## src/rtl/bus_stall_pkg.sv

```systemverilog
// Shared types and default sizing for the bus stall controller.
package bus_stall_pkg;

   localparam int BSC_CMD_W_DEF  = 4;
   localparam int BSC_NUM_CH_DEF = 2;
   localparam int BSC_CNT_W_DEF  = 4;

   typedef enum logic [1:0] {
      ST_IDLE   = 2'd0,
      ST_ACTIVE = 2'd1,
      ST_STALL  = 2'd2
   } state_e;

endpackage

```

## src/rtl/bus_stall_ctrl_rr_arbiter.sv

```systemverilog
// Round-robin arbiter: one-hot grant searching from the channel after the
// last one advanced on; channel 0 has first priority after reset.
module rr_arbiter #(
   parameter int NUM_CH = 2
) (
   input  logic              clk,
   input  logic              rst_,
   input  logic [NUM_CH-1:0] req,
   input  logic              advance,
   output logic [NUM_CH-1:0] gnt
);

   localparam int IDX_W = (NUM_CH > 1) ? $clog2(NUM_CH) : 1;

   logic [IDX_W-1:0] last_q, last_d;
   logic             found;
   int unsigned      idx;

   // Pick the first requesting channel after last_q, wrapping around.
   always_comb begin
      gnt    = '0;
      found  = 1'b0;
      last_d = last_q;
      idx    = 0;
      for (int unsigned k = 1; k <= 32'(NUM_CH); k++) begin
         idx = (32'(last_q) + k) % 32'(NUM_CH);
         for (int unsigned i = 0; i < 32'(NUM_CH); i++) begin
            if (!found && (i == idx) && req[i]) begin
               gnt[i] = 1'b1;
               found  = 1'b1;
               last_d = IDX_W'(i);
            end
         end
      end
   end

   // Pointer to the last granted channel; reset points at the top channel so
   // the search starts at channel 0.
   always_ff @(posedge clk) begin
      if (rst_) begin
         last_q <= IDX_W'(NUM_CH - 1);
      end else if (advance && found) begin
         last_q <= last_d;
      end
   end

endmodule

```

## src/rtl/bus_stall_ctrl.sv

```systemverilog
// Bus stall controller: grants one requesting channel round-robin, holds its
// command while busy, and flags a stall after stall_limit active cycles.
// Optional macro BUS_STALL_CTRL_PERF_EN adds a saturating stall_events count.
module bus_stall_ctrl
   import bus_stall_pkg::*;
#(
   parameter int CMD_W  = BSC_CMD_W_DEF,
   parameter int NUM_CH = BSC_NUM_CH_DEF,
   parameter int CNT_W  = BSC_CNT_W_DEF
) (
   input  logic                    clk,
   input  logic                    rst_,
   input  logic [NUM_CH-1:0]       en,
   input  logic [NUM_CH*CMD_W-1:0] cmd,
   input  logic                    done,
   input  logic [CNT_W-1:0]        stall_limit,
   output logic [NUM_CH-1:0]       grant,
   output logic [CMD_W-1:0]        cmd_out,
   output logic                    busy,
`ifdef BUS_STALL_CTRL_PERF_EN
   output logic [15:0]             stall_events,
`endif
   output logic                    stall
);

   state_e            state_q, state_d;
   logic [NUM_CH-1:0] grant_q, grant_d;
   logic [CMD_W-1:0]  cmd_out_q, cmd_out_d;
   logic [CNT_W-1:0]  cnt_q, cnt_d;
   logic [NUM_CH-1:0] arb_gnt;
   logic              arb_adv;
   logic              limit_hit;

   assign arb_adv   = (state_q == ST_IDLE) && (|en);
   // >= rather than == keeps cnt from running past a limit lowered mid-command.
   assign limit_hit = (cnt_q >= stall_limit);

   rr_arbiter #(
      .NUM_CH(NUM_CH)
   ) u_arb (
      .clk    (clk),
      .rst_   (rst_),
      .req    (en),
      .advance(arb_adv),
      .gnt    (arb_gnt)
   );

   // Next-state logic: grant in IDLE, count in ACTIVE, done overrides stall.
   always_comb begin
      state_d   = state_q;
      grant_d   = grant_q;
      cmd_out_d = cmd_out_q;
      cnt_d     = cnt_q;
      case (state_q)
         ST_IDLE: begin
            if (|en) begin
               state_d = ST_ACTIVE;
               grant_d = arb_gnt;
               cnt_d   = '0;
               for (int unsigned i = 0; i < 32'(NUM_CH); i++) begin
                  if (arb_gnt[i]) cmd_out_d = cmd[i*CMD_W +: CMD_W];
               end
            end
         end
         ST_ACTIVE: begin
            if (done) begin
               state_d = ST_IDLE;
               grant_d = '0;
               cnt_d   = '0;
            end else if (limit_hit) begin
               state_d = ST_STALL;
            end else begin
               cnt_d = cnt_q + 1'b1;
            end
         end
         ST_STALL: begin
            if (done) begin
               state_d = ST_IDLE;
               grant_d = '0;
               cnt_d   = '0;
            end
         end
         default: begin
            state_d = ST_IDLE;
            grant_d = '0;
            cnt_d   = '0;
         end
      endcase
   end

   // State and datapath registers.
   always_ff @(posedge clk) begin
      if (rst_) begin
         state_q   <= ST_IDLE;
         grant_q   <= '0;
         cmd_out_q <= '0;
         cnt_q     <= '0;
      end else begin
         state_q   <= state_d;
         grant_q   <= grant_d;
         cmd_out_q <= cmd_out_d;
         cnt_q     <= cnt_d;
      end
   end

   assign grant   = grant_q;
   assign cmd_out = cmd_out_q;
   assign busy    = (state_q != ST_IDLE);
   assign stall   = (state_q == ST_STALL);

`ifdef BUS_STALL_CTRL_PERF_EN
   logic [15:0] stall_events_q;

   // Count ACTIVE->STALL transitions, saturating at all-ones.
   always_ff @(posedge clk) begin
      if (rst_) begin
         stall_events_q <= '0;
      end else if ((state_q == ST_ACTIVE) && !done && limit_hit &&
                   (stall_events_q != '1)) begin
         stall_events_q <= stall_events_q + 16'd1;
      end
   end

   assign stall_events = stall_events_q;
`endif

endmodule

```

## config.mk

```make
export PLATFORM = ihp-sg13g2
export DESIGN_NAME = bus_stall_ctrl
export DESIGN_NICKNAME = d
export VERILOG_FILES = /design/src/rtl/bus_stall_pkg.sv /design/src/rtl/bus_stall_ctrl_rr_arbiter.sv /design/src/rtl/bus_stall_ctrl.sv
export SDC_FILE = /design/constraint.sdc
export NUM_CORES = 1
export LEC_CHECK = 0
export BUFFER_PORTS_ARGS = -buffer_cell sg13g2_buf_2
export CAP_MARGIN = 5
export CORE_AREA = 18 18 81 84
export DETAILED_ROUTE_END_ITERATION = 8
export DIE_AREA = 0 0 99 102
export GPL_ROUTABILITY_DRIVEN = 0
export PLACE_DENSITY = 0.63
export SLEW_MARGIN = 20
export SYNTH_ARGS = -nofsm -noshare
export SYNTH_HDL_FRONTEND = slang
export SYNTH_HIERARCHICAL = 1
export SYNTH_SLANG_ARGS = --single-unit
```

## constraint.sdc

```tcl
create_clock -name clk -period 1.4 [get_ports clk]
set_input_delay 0.21 -clock clk [delete_from_list [all_inputs] [get_ports clk]]
set_output_delay 0.21 -clock clk [all_outputs]
set_load 0.01 [all_outputs]
```

==> impl_metrics.env, run 1 <==
export IMPL_status="finished clean"
export IMPL_fmax_mhz=906
export IMPL_drive_above_1_share_pct=24.5
export IMPL_setup_worst_path_start_class="flop"
export IMPL_synth_area_leaders="dfrbpq_1, nor2_1, a21oi_1"
export IMPL_grt_pass1_wl_um=4230
export IMPL_num_rows=17
export IMPL_ir_drop_mv=4.57
export IMPL_endpoint_kind="flop"
export IMPL_nFillCells=264
export IMPL_fin_nets=157
export IMPL_grt_pass1_vias=715
export IMPL_pwr_density_cell_mw_per_mm2=433
export IMPL_ys_seq_elements=13
export IMPL_synth_top_cells_by_count="nor2_1, dfrbpq_1, a21oi_1"
export IMPL_start_util_pct=36.5
export IMPL_drv_cap=0
export IMPL_yosysWarnings=4
export IMPL_fin_area_mm2=0.00179
export IMPL_synth_most_common_cell="nor2_1"
export IMPL_grt_max_degree=9
export IMPL_cts_setup_buffers=0
export IMPL_synth_area_mm2=0.00146
export IMPL_antenna_found_initial=0
export IMPL_critical_path_endpoint="cnt_q[0]$_SDFFE_PP0P_"
export IMPL_final_antenna_net_count=0
export IMPL_setup_tns_ps=0
export IMPL_period_needed_ps=1100
export IMPL_io_pins=25
export IMPL_postSynthAreaPerCell_um2=14.5
export IMPL_seq_area_um2=637
export IMPL_cellLeakagePower_uw=0.142
export IMPL_ctsHtreeMaxLevel=1
export IMPL_p_total_uw=774
export IMPL_hold_violations=0
export IMPL_synth_largest_area_cell="dfrbpq_1"
export IMPL_cts_buffer_depth=2
export IMPL_startpoint="cnt_q[1]$_SDFFE_PP0P_"
export IMPL_postLayoutCoreUtil_pct=44.6
export IMPL_reg2reg_depth=5
export IMPL_multi_input_area_um2=760
export IMPL_path_max_fanout=6
export IMPL_wl_per_cell_um=19.2
export IMPL_via_per_inst=5.04
export IMPL_path_clk_slew_ps=80
export IMPL_worst_setup_path_type="reg -> reg"
export IMPL_syn2layout_area_growth_pct=22.1
export IMPL_yosysSeqAreaShare_pct=43.5
export IMPL_insertion_delay_ps=180
export IMPL_synth_ff_type="dfrbpq_1"
export IMPL_pre_cts_ws_ps=283
export IMPL_yosys_area_top_type_share_pct=43.5
export IMPL_dieArea_mm2=0.0101
export IMPL_cts_hold_buf=0
export IMPL_finalMaxSlewViolations=0
export IMPL_arrival_ps=1160
export IMPL_slew_headroom_pct=87.7
export IMPL_io_buffer_count=24
export IMPL_hold_class="in -> reg"
export IMPL_timing_rr_end="cnt_q[0]$_SDFFE_PP0P_"
export IMPL_cts_buffers=3
export IMPL_die_height_um=102
export IMPL_synthCells=101
export IMPL_fin_ws_ps=296
export IMPL_cts_sinks=13
export IMPL_drtPass1Iterations=4
export IMPL_dpl_hpwl_um=2230
export IMPL_vias=700
export IMPL_grt_usage_pct=3.79
export IMPL_wl_um=2670
export IMPL_fanout_violations=0
export IMPL_r2r_slack_ps=300
export IMPL_cp_data_required_time_ps=1460
export IMPL_die_x_um=99
export IMPL_rsz0062_at_grt="false"
export IMPL_ctsResizeCount=0
export IMPL_dpl_cell_area_mm2=0.00175
export IMPL_overflow=0
export IMPL_period_share_pct=78.9
export IMPL_cts_tree="done"
export IMPL_skew_ps=9.14
export IMPL_drc=0
export IMPL_drt_iter0_markers=26
export IMPL_r2r_start="cnt_q[1]$_SDFFE_PP0P_"
export IMPL_cts_root_buffer="buf_2"
export IMPL_tightest_slew_ps=309
export IMPL_coreArea_mm2=0.00401
export IMPL_antenna_cells=0
export IMPL_synth_cell_types=28
export IMPL_setup_viol=0
export IMPL_taps=0
[report_power, final]
group	switching, µW	internal, µW	total (µW)
sequential	10.7	522	533
clock	80.2	45.4	126
combinational	60.3	54.8	115
[worst min path at each step]
| stage | from | end | slack (ps) | cells past startpoint |
|---|---|---|---|---|
| 2_1_floorplan | done | state_q[1]$_SDFFE_PP0P_ | 270 | 1 |
| 6_report | done | state_q[1]$_SDFFE_PP0P_ | 180 | 2 |
| 5_1_grt | done | state_q[1]$_SDFFE_PP0P_ | 170 | 2 |
| 4_1_cts | done | state_q[1]$_SDFFE_PP0P_ | 170 | 2 |
| 3_3_place_gp | grant[1]$_SDFFE_PP0P_ | grant[1]$_SDFFE_PP0P_ | 300 | 2 |
| 3_5_place_dp | grant[0]$_SDFFE_PP0P_ | grant[0]$_SDFFE_PP0P_ | 310 | 2 |
[final cells by class]
| class | count | share of cell area [%] |
|---|---|---|
| inverters | 7 | 2.13 |
| tie cells | 13 | 5.28 |
| repair buffers | 25 | 12.6 |
| clock buffers | 3 | 1.52 |
| multi-input cells | 77 | 42.5 |
| flip-flops and latches | 13 | 35.6 |
| clock inverters | 1 | 0.305 |
[registers in the layout, indices dropped and copies added, names as in the netlist]
register and count:
cmd_out 4, cnt_q 4, grant 2, state_q 2, u_arb/last_q 1
[cells by family (layout without fill, tap and decap cells)]
family                 after synthesis  after routing  synth area share [%]
buffers and inverters                9             36                  3.59
AOI/OAI and AO/OA                   23             23                  16.2
muxes                                2              2                  2.60
and+or+nand+nor                     52             52                  33.1
other                                2             13                 0.991
DFF                                 13             13                  43.5
[critical path: stages (launching register included)]
cell	delay [ps]
dfrbpq_1	230
nand2b_1	90
a221oi_1	70
o21ai_1	290
mux2_2	250
a21oi_2	70
[metrics by stage]
step	instances	hold WS (ps)
floorplan	112	269
global placement	135	303
detailed placement	135	311
CTS	139	172
global route	139	169
finish	139	181
[routing by layer]
layer,part of all wire [%],vias up,GRT usage (%),wire length (µm)
Metal1,-,413,-,-
Metal2,54,287,9.50,1460
Metal3,46,0,5.98,1220
Metal4,0,0,0,0
Metal5,0,-,0,0
[cell usage in the layout (no fill, tap or decap)]
cell type,count
a221oi_1,1
or2_1,2
or4_1,1
nand2_1,6
or3_2,2
nand2b_1,6
a21oi_1,9
mux2_1,1
tiehi,13
nand3b_1,1
dfrbpq_1,13
and2_1,7
nor3_2,2
a22oi_1,1
mux2_2,1
nand3_1,1
o21ai_1,7
a21o_1,3
and3_1,1
or3_1,2
nor3_1,2
a21oi_2,2
inv_1,8
nor4_1,1
nor2b_1,1
buf_2,27
buf_1,1
and4_1,1
nor2_1,16
Power figures use the tool's default switching activity.
==> run 2: changes to the inputs <==
ABC_AREA = 1   (was not set)
PLACE_DENSITY = 0.62   (was 0.63)
clock period = 1.12 ns   (was 1.4 ns; I/O delays follow)
==> impl_metrics.env, run 2 <==
export IMPL_r2r_start="state_q[1]$_SDFFE_PP0P_"
export IMPL_synth_cell_types=19
export IMPL_wl_um=2610
export IMPL_grt_usage_pct=3.91
export IMPL_cts_buffers=3
export IMPL_drc=0
export IMPL_period_needed_ps=999
export IMPL_wl_per_cell_um=18.1
export IMPL_drtPass1Iterations=4
export IMPL_dpl_cell_area_mm2=0.00169
export IMPL_crit_cells=7
export IMPL_cts_tree="done"
export IMPL_antenna_cells=0
export IMPL_slew_headroom_pct=93.4
export IMPL_final_cells=144
export IMPL_cts_sinks=13
export IMPL_vias=709
export IMPL_status="finished clean"
export IMPL_cellLeakagePower_uw=0.146
export IMPL_crit_top_cell="nand2_2"
export IMPL_finalMaxSlewViolations=0
export IMPL_yosysSeqAreaShare_pct=45.5
export IMPL_cp_cell_sequence="nor2_2, a22oi_1, nand3_1, buf_2, nand2_2, nand2_2, a21oi_1"
export IMPL_setup_viol=0
export IMPL_dieArea_mm2=0.0101
export IMPL_hold_class="in -> reg"
export IMPL_worstHoldStart="rst_"
export IMPL_setup_worst_path_start_class="flop"
export IMPL_ctsHtreeMaxLevel=1
export IMPL_pre_cts_ws_ps=142
export IMPL_hold_path_cell_count=2
export IMPL_worst_setup_path_type="reg -> reg"
export IMPL_antenna_found_initial=0
export IMPL_fanout_violations=0
export IMPL_via_per_inst=4.92
export IMPL_setup_tns_ps=0
export IMPL_cpPeakStageDelay_ps=250
export IMPL_synthCells=105
export IMPL_placedCellCount=139
export IMPL_drv_cap=0
export IMPL_timing_rr_end="cnt_q[1]$_SDFFE_PP0P_"
export IMPL_pwr_density_cell_mw_per_mm2=560
export IMPL_path_clk_slew_ps=90
export IMPL_drt_iter0_markers=55
export IMPL_arrival_ps=1050
export IMPL_r2r_slack_ps=120
export IMPL_synth_area_leaders="dfrbpq_1, a21oi_1, nand2_1"
export IMPL_synth_largest_area_cell="dfrbpq_1"
export IMPL_start_util_pct=34.9
export IMPL_synth_top_cells_by_count="a21oi_1, inv_1, dfrbpq_1, nand2_1, nor2_1"
export IMPL_critical_path_endpoint="cnt_q[1]$_SDFFE_PP0P_"
export IMPL_yosysWarnings=4
export IMPL_grt_pass1_vias=751
export IMPL_cts_root_buffer="buf_2"
export IMPL_overflow=0
export IMPL_drive_above_1_share_pct=27.1
export IMPL_num_rows=17
export IMPL_postSynthAreaPerCell_um2=13.3
export IMPL_reg2reg_depth=7
export IMPL_nFillCells=264
export IMPL_ir_drop_mv=3.33
export IMPL_synth_most_common_cell="a21oi_1"
export IMPL_hold_violations=0
export IMPL_rsz0062_at_grt="false"
export IMPL_yosys_area_top_type_share_pct=45.5
export IMPL_ys_seq_elements=13
export IMPL_die_x_um=99
export IMPL_fin_ws_ps=121
export IMPL_cp_num_buf_inv=1
export IMPL_cp_data_required_time_ps=1170
export IMPL_crit_family="simple AND/OR/NAND/NOR gates"
export IMPL_syn2layout_area_growth_pct=23.7
export IMPL_tightest_slew_ps=166
export IMPL_fin_area_mm2=0.00173
export IMPL_cts_hold_buf=0
export IMPL_grt_max_degree=9
export IMPL_taps=0
export IMPL_dpl_hpwl_um=2210
export IMPL_layout_commonest_cell="buf_2"
export IMPL_path_max_fanout=4
export IMPL_period_share_pct=89.2
export IMPL_startpoint="state_q[1]$_SDFFE_PP0P_"
export IMPL_layout_common_cells="buf_2, a21oi_1, inv_1"
export IMPL_fin_nets=162
export IMPL_synth_ff_type="dfrbpq_1"
export IMPL_worst_path_max_delay_cell="dfrbpq_1"
export IMPL_grt_pass1_wl_um=4310
export IMPL_fmax_mhz=1000
export IMPL_cts_buffer_depth=2
export IMPL_die_height_um=102
export IMPL_io_pins=25
export IMPL_postLayoutCoreUtil_pct=43.2
export IMPL_endpoint_kind="flop"
export IMPL_io_buffer_count=24
export IMPL_coreArea_mm2=0.00401
export IMPL_final_antenna_net_count=0
export IMPL_skew_ps=12.8
export IMPL_synth_area_mm2=0.00140
export IMPL_insertion_delay_ps=180
## run 2: final cells by class
class	count	area, µm²	share of cell area, %
multi-input cells	71	635	36.6
inverters	17	99.8	5.76
repair buffers	26	234	13.5
clock buffers	3	27.2	1.57
flip-flops and latches	13	637	36.8
tie cells	13	94.3	5.45
clock inverters	1	5.44	0.314
## run 2: stage by stage
stage | hold WS (ps) | total power (µW)
floorplan | 221 | 767
global placement | 307 | 822
detailed placement | 318 | 827
CTS | 134 | 978
global route | 131 | 1020
finish | 139 | 970
## run 2: worst min-delay path by stage
stage	to	slack, ps
finish	state_q[0]$_SDFFE_PP0P_	140
global route	state_q[0]$_SDFFE_PP0P_	130
CTS	state_q[0]$_SDFFE_PP0P_	130
detailed placement	grant[0]$_SDFFE_PP0P_	320
global placement	grant[0]$_SDFFE_PP0P_	310
floorplan	state_q[0]$_SDFFE_PP0P_	220
## run 2: cell families (layout without fill, tap and decap cells)
| family | Yosys count | in the layout | synth area share [%] |
|---|---|---|---|
| other | 2 | 13 | 1.04 |
| XOR/XNOR | 2 | 2 | 2.07 |
| AND/OR/NAND/NOR | 43 | 43 | 26.3 |
| flip-flops | 13 | 13 | 45.5 |
| buffers and inverters | 19 | 47 | 8.16 |
| AO/OA/AOI/OAI | 26 | 26 | 17.0 |
## run 2: worst register-to-register path, stage by stage (launching register included)
cell and delay [ps]:
dfrbpq_1 250, nor2_2 80, a22oi_1 160, nand3_1 100
buf_2 110, nand2_2 50, nand2_2 50, a21oi_1 70
## run 2: report_power, final
part           switching (µW)  internal [µW]
clock                    99.0           56.8
sequential               13.2            657
combinational            81.1           62.0
total                     193            776
## run 2: routing by layer
metal,track usage (%),wire (µm)
Metal3,6.13,1110
Metal5,0,0
Metal4,0,28
Metal2,9.87,1470
## run 2: repair_timing
action | 4_1_cts | 5_1_grt
gates resized for setup | 0 | 0
setup buffers | 0 | 1
endpoints found under the setup margin | 0 | 4
==> run 3: changes to the inputs <==
BUFFER_PORTS_ARGS = not set   (was -buffer_cell sg13g2_buf_2)
DONT_BUFFER_PORTS = 1   (was not set)
PLACE_DENSITY = 0.54   (was 0.62)
==> impl_metrics.env, run 3 (synthesis gave the netlist of run 2 again) <==
export IMPL_antenna_cells=0
export IMPL_hold_class="in -> reg"
export IMPL_endpoint_kind="flop"
export IMPL_wl_per_cell_um=21.0
export IMPL_drc=0
export IMPL_drt_iter0_markers=62
export IMPL_grt_max_degree=9
export IMPL_layout_common_cells="a21oi_1, inv_1, nand2_1, tiehi, dfrbpq_1"
export IMPL_start_util_pct=34.9
export IMPL_cts_buffers=3
export IMPL_worstHoldStart="rst_"
export IMPL_dieArea_mm2=0.0101
export IMPL_hold_ws_ps=30.2
export IMPL_hold_violations=0
export IMPL_fanout_violations=0
export IMPL_grt_pass1_wl_um=4170
export IMPL_path_max_fanout=8
export IMPL_vias=637
export IMPL_grt_pass1_vias=694
export IMPL_cts_tree="done"
export IMPL_fin_nets=138
export IMPL_coreArea_mm2=0.00401
export IMPL_drive_above_1_share_pct=13.3
export IMPL_path_clk_slew_ps=80
export IMPL_fmax_mhz=1020
export IMPL_insertion_delay_ps=180
export IMPL_cts_sinks=13
export IMPL_ctsHtreeMaxLevel=1
export IMPL_ir_drop_mv=3.83
export IMPL_pwr_density_cell_mw_per_mm2=612
export IMPL_cts_root_buffer="buf_2"
export IMPL_via_per_inst=5.31
export IMPL_setup_viol=0
export IMPL_drv_cap=0
export IMPL_setup_tns_ps=0
export IMPL_antenna_found_initial=0
export IMPL_cts_buffer_depth=2
export IMPL_startpoint="state_q[0]$_SDFFE_PP0P_"
export IMPL_drtPass1Iterations=4
export IMPL_final_antenna_net_count=0
export IMPL_num_rows=17
export IMPL_overflow=0
export IMPL_setup_worst_path_start_class="flop"
export IMPL_arrival_ps=1030
export IMPL_postLayoutCoreUtil_pct=38.0
export IMPL_grt_usage_pct=3.85
export IMPL_slew_headroom_pct=93.5
export IMPL_r2r_start="state_q[0]$_SDFFE_PP0P_"
export IMPL_taps=0
export IMPL_cellLeakagePower_uw=0.158
export IMPL_die_x_um=99
export IMPL_wl_um=2520
export IMPL_worst_setup_path_type="reg -> reg"
export IMPL_dpl_hpwl_um=2150
export IMPL_tightest_slew_ps=163
export IMPL_syn2layout_area_growth_pct=8.68
export IMPL_status="finished clean"
export IMPL_skew_ps=8.77
export IMPL_period_needed_ps=978
export IMPL_io_buffer_count=0
export IMPL_rsz0062_at_grt="false"
export IMPL_period_share_pct=87.3
export IMPL_p_total_uw=931
export IMPL_layout_commonest_cell="a21oi_1"
export IMPL_finalMaxSlewViolations=0
export IMPL_io_pins=25
export IMPL_cp_data_required_time_ps=1170
export IMPL_die_height_um=102
export IMPL_nFillCells=275
[run 3: cell types whose count changed in the layout (fill, tap and decap cells not counted), sizes merged]
cell / change
buf: -24
[run 3: power breakdown]
part | total [µW] | switching [µW] | internal, µW
Sequential | 678 | 20.4 | 658
Clock | 154 | 97.6 | 56.7
Combinational | 98.7 | 61.7 | 37.0
[run 3: final timing paths]
check                                               end  slack [ps]  depth (start not counted)
worst min register to register    cnt_q[1]$_SDFFE_PP0P_         330                          2
worst max-delay path            cmd_out[1]$_SDFFE_PP0P_         140                          7
worst min-delay path            state_q[0]$_SDFFE_PP0P_          30                          1
worst max register to register  cmd_out[1]$_SDFFE_PP0P_         140                          7
[run 3: per-stage QoR]
step / instances / setup slack, ps / instance area, µm²
3_3_place_gp: 115 / 160 / 1470
5_1_grt: 120 / 19.1 / 1520
6_report: 120 / 142 / 1520
2_1_floorplan: 116 / 236 / 1480
4_1_cts: 119 / 102 / 1510
3_5_place_dp: 115 / 141 / 1470
[run 3: what timing repair did]
action | CTS | global route
endpoints found under the setup margin | 0 | 4
hold buffers | 0 | 0
setup buffers | 0 | 1
gates resized for setup | 0 | 1
[run 3: routing by layer]
metal	vias to the layer above	wire length (µm)	GRT usage [%]
Metal1	362	-	-
Metal2	271	1380	9.36
Metal3	4	1120	6.32
Metal4	0	19	0
Metal5	-	0	0
[run 3: layout make-up]
cell class                 count  area (µm²)  area share [%]
clock buffer                   3        27.2            1.79
timing repair buffer           2        21.8            1.43
tie                           13        94.3            6.20
sequential                    13         639            42.0
inverter                      17        99.8            6.56
clock inverter                 1        5.44           0.358
multi-input combinational     71         635            41.7
[run 3: worst max-delay path: stages, from the launching register on]
cell	delay, ps
dfrbpq_1	230
nor2_2	100
inv_1	100
nor2_2	110
o21ai_1	80
inv_2	90
o21ai_1	70
a21oi_1	70
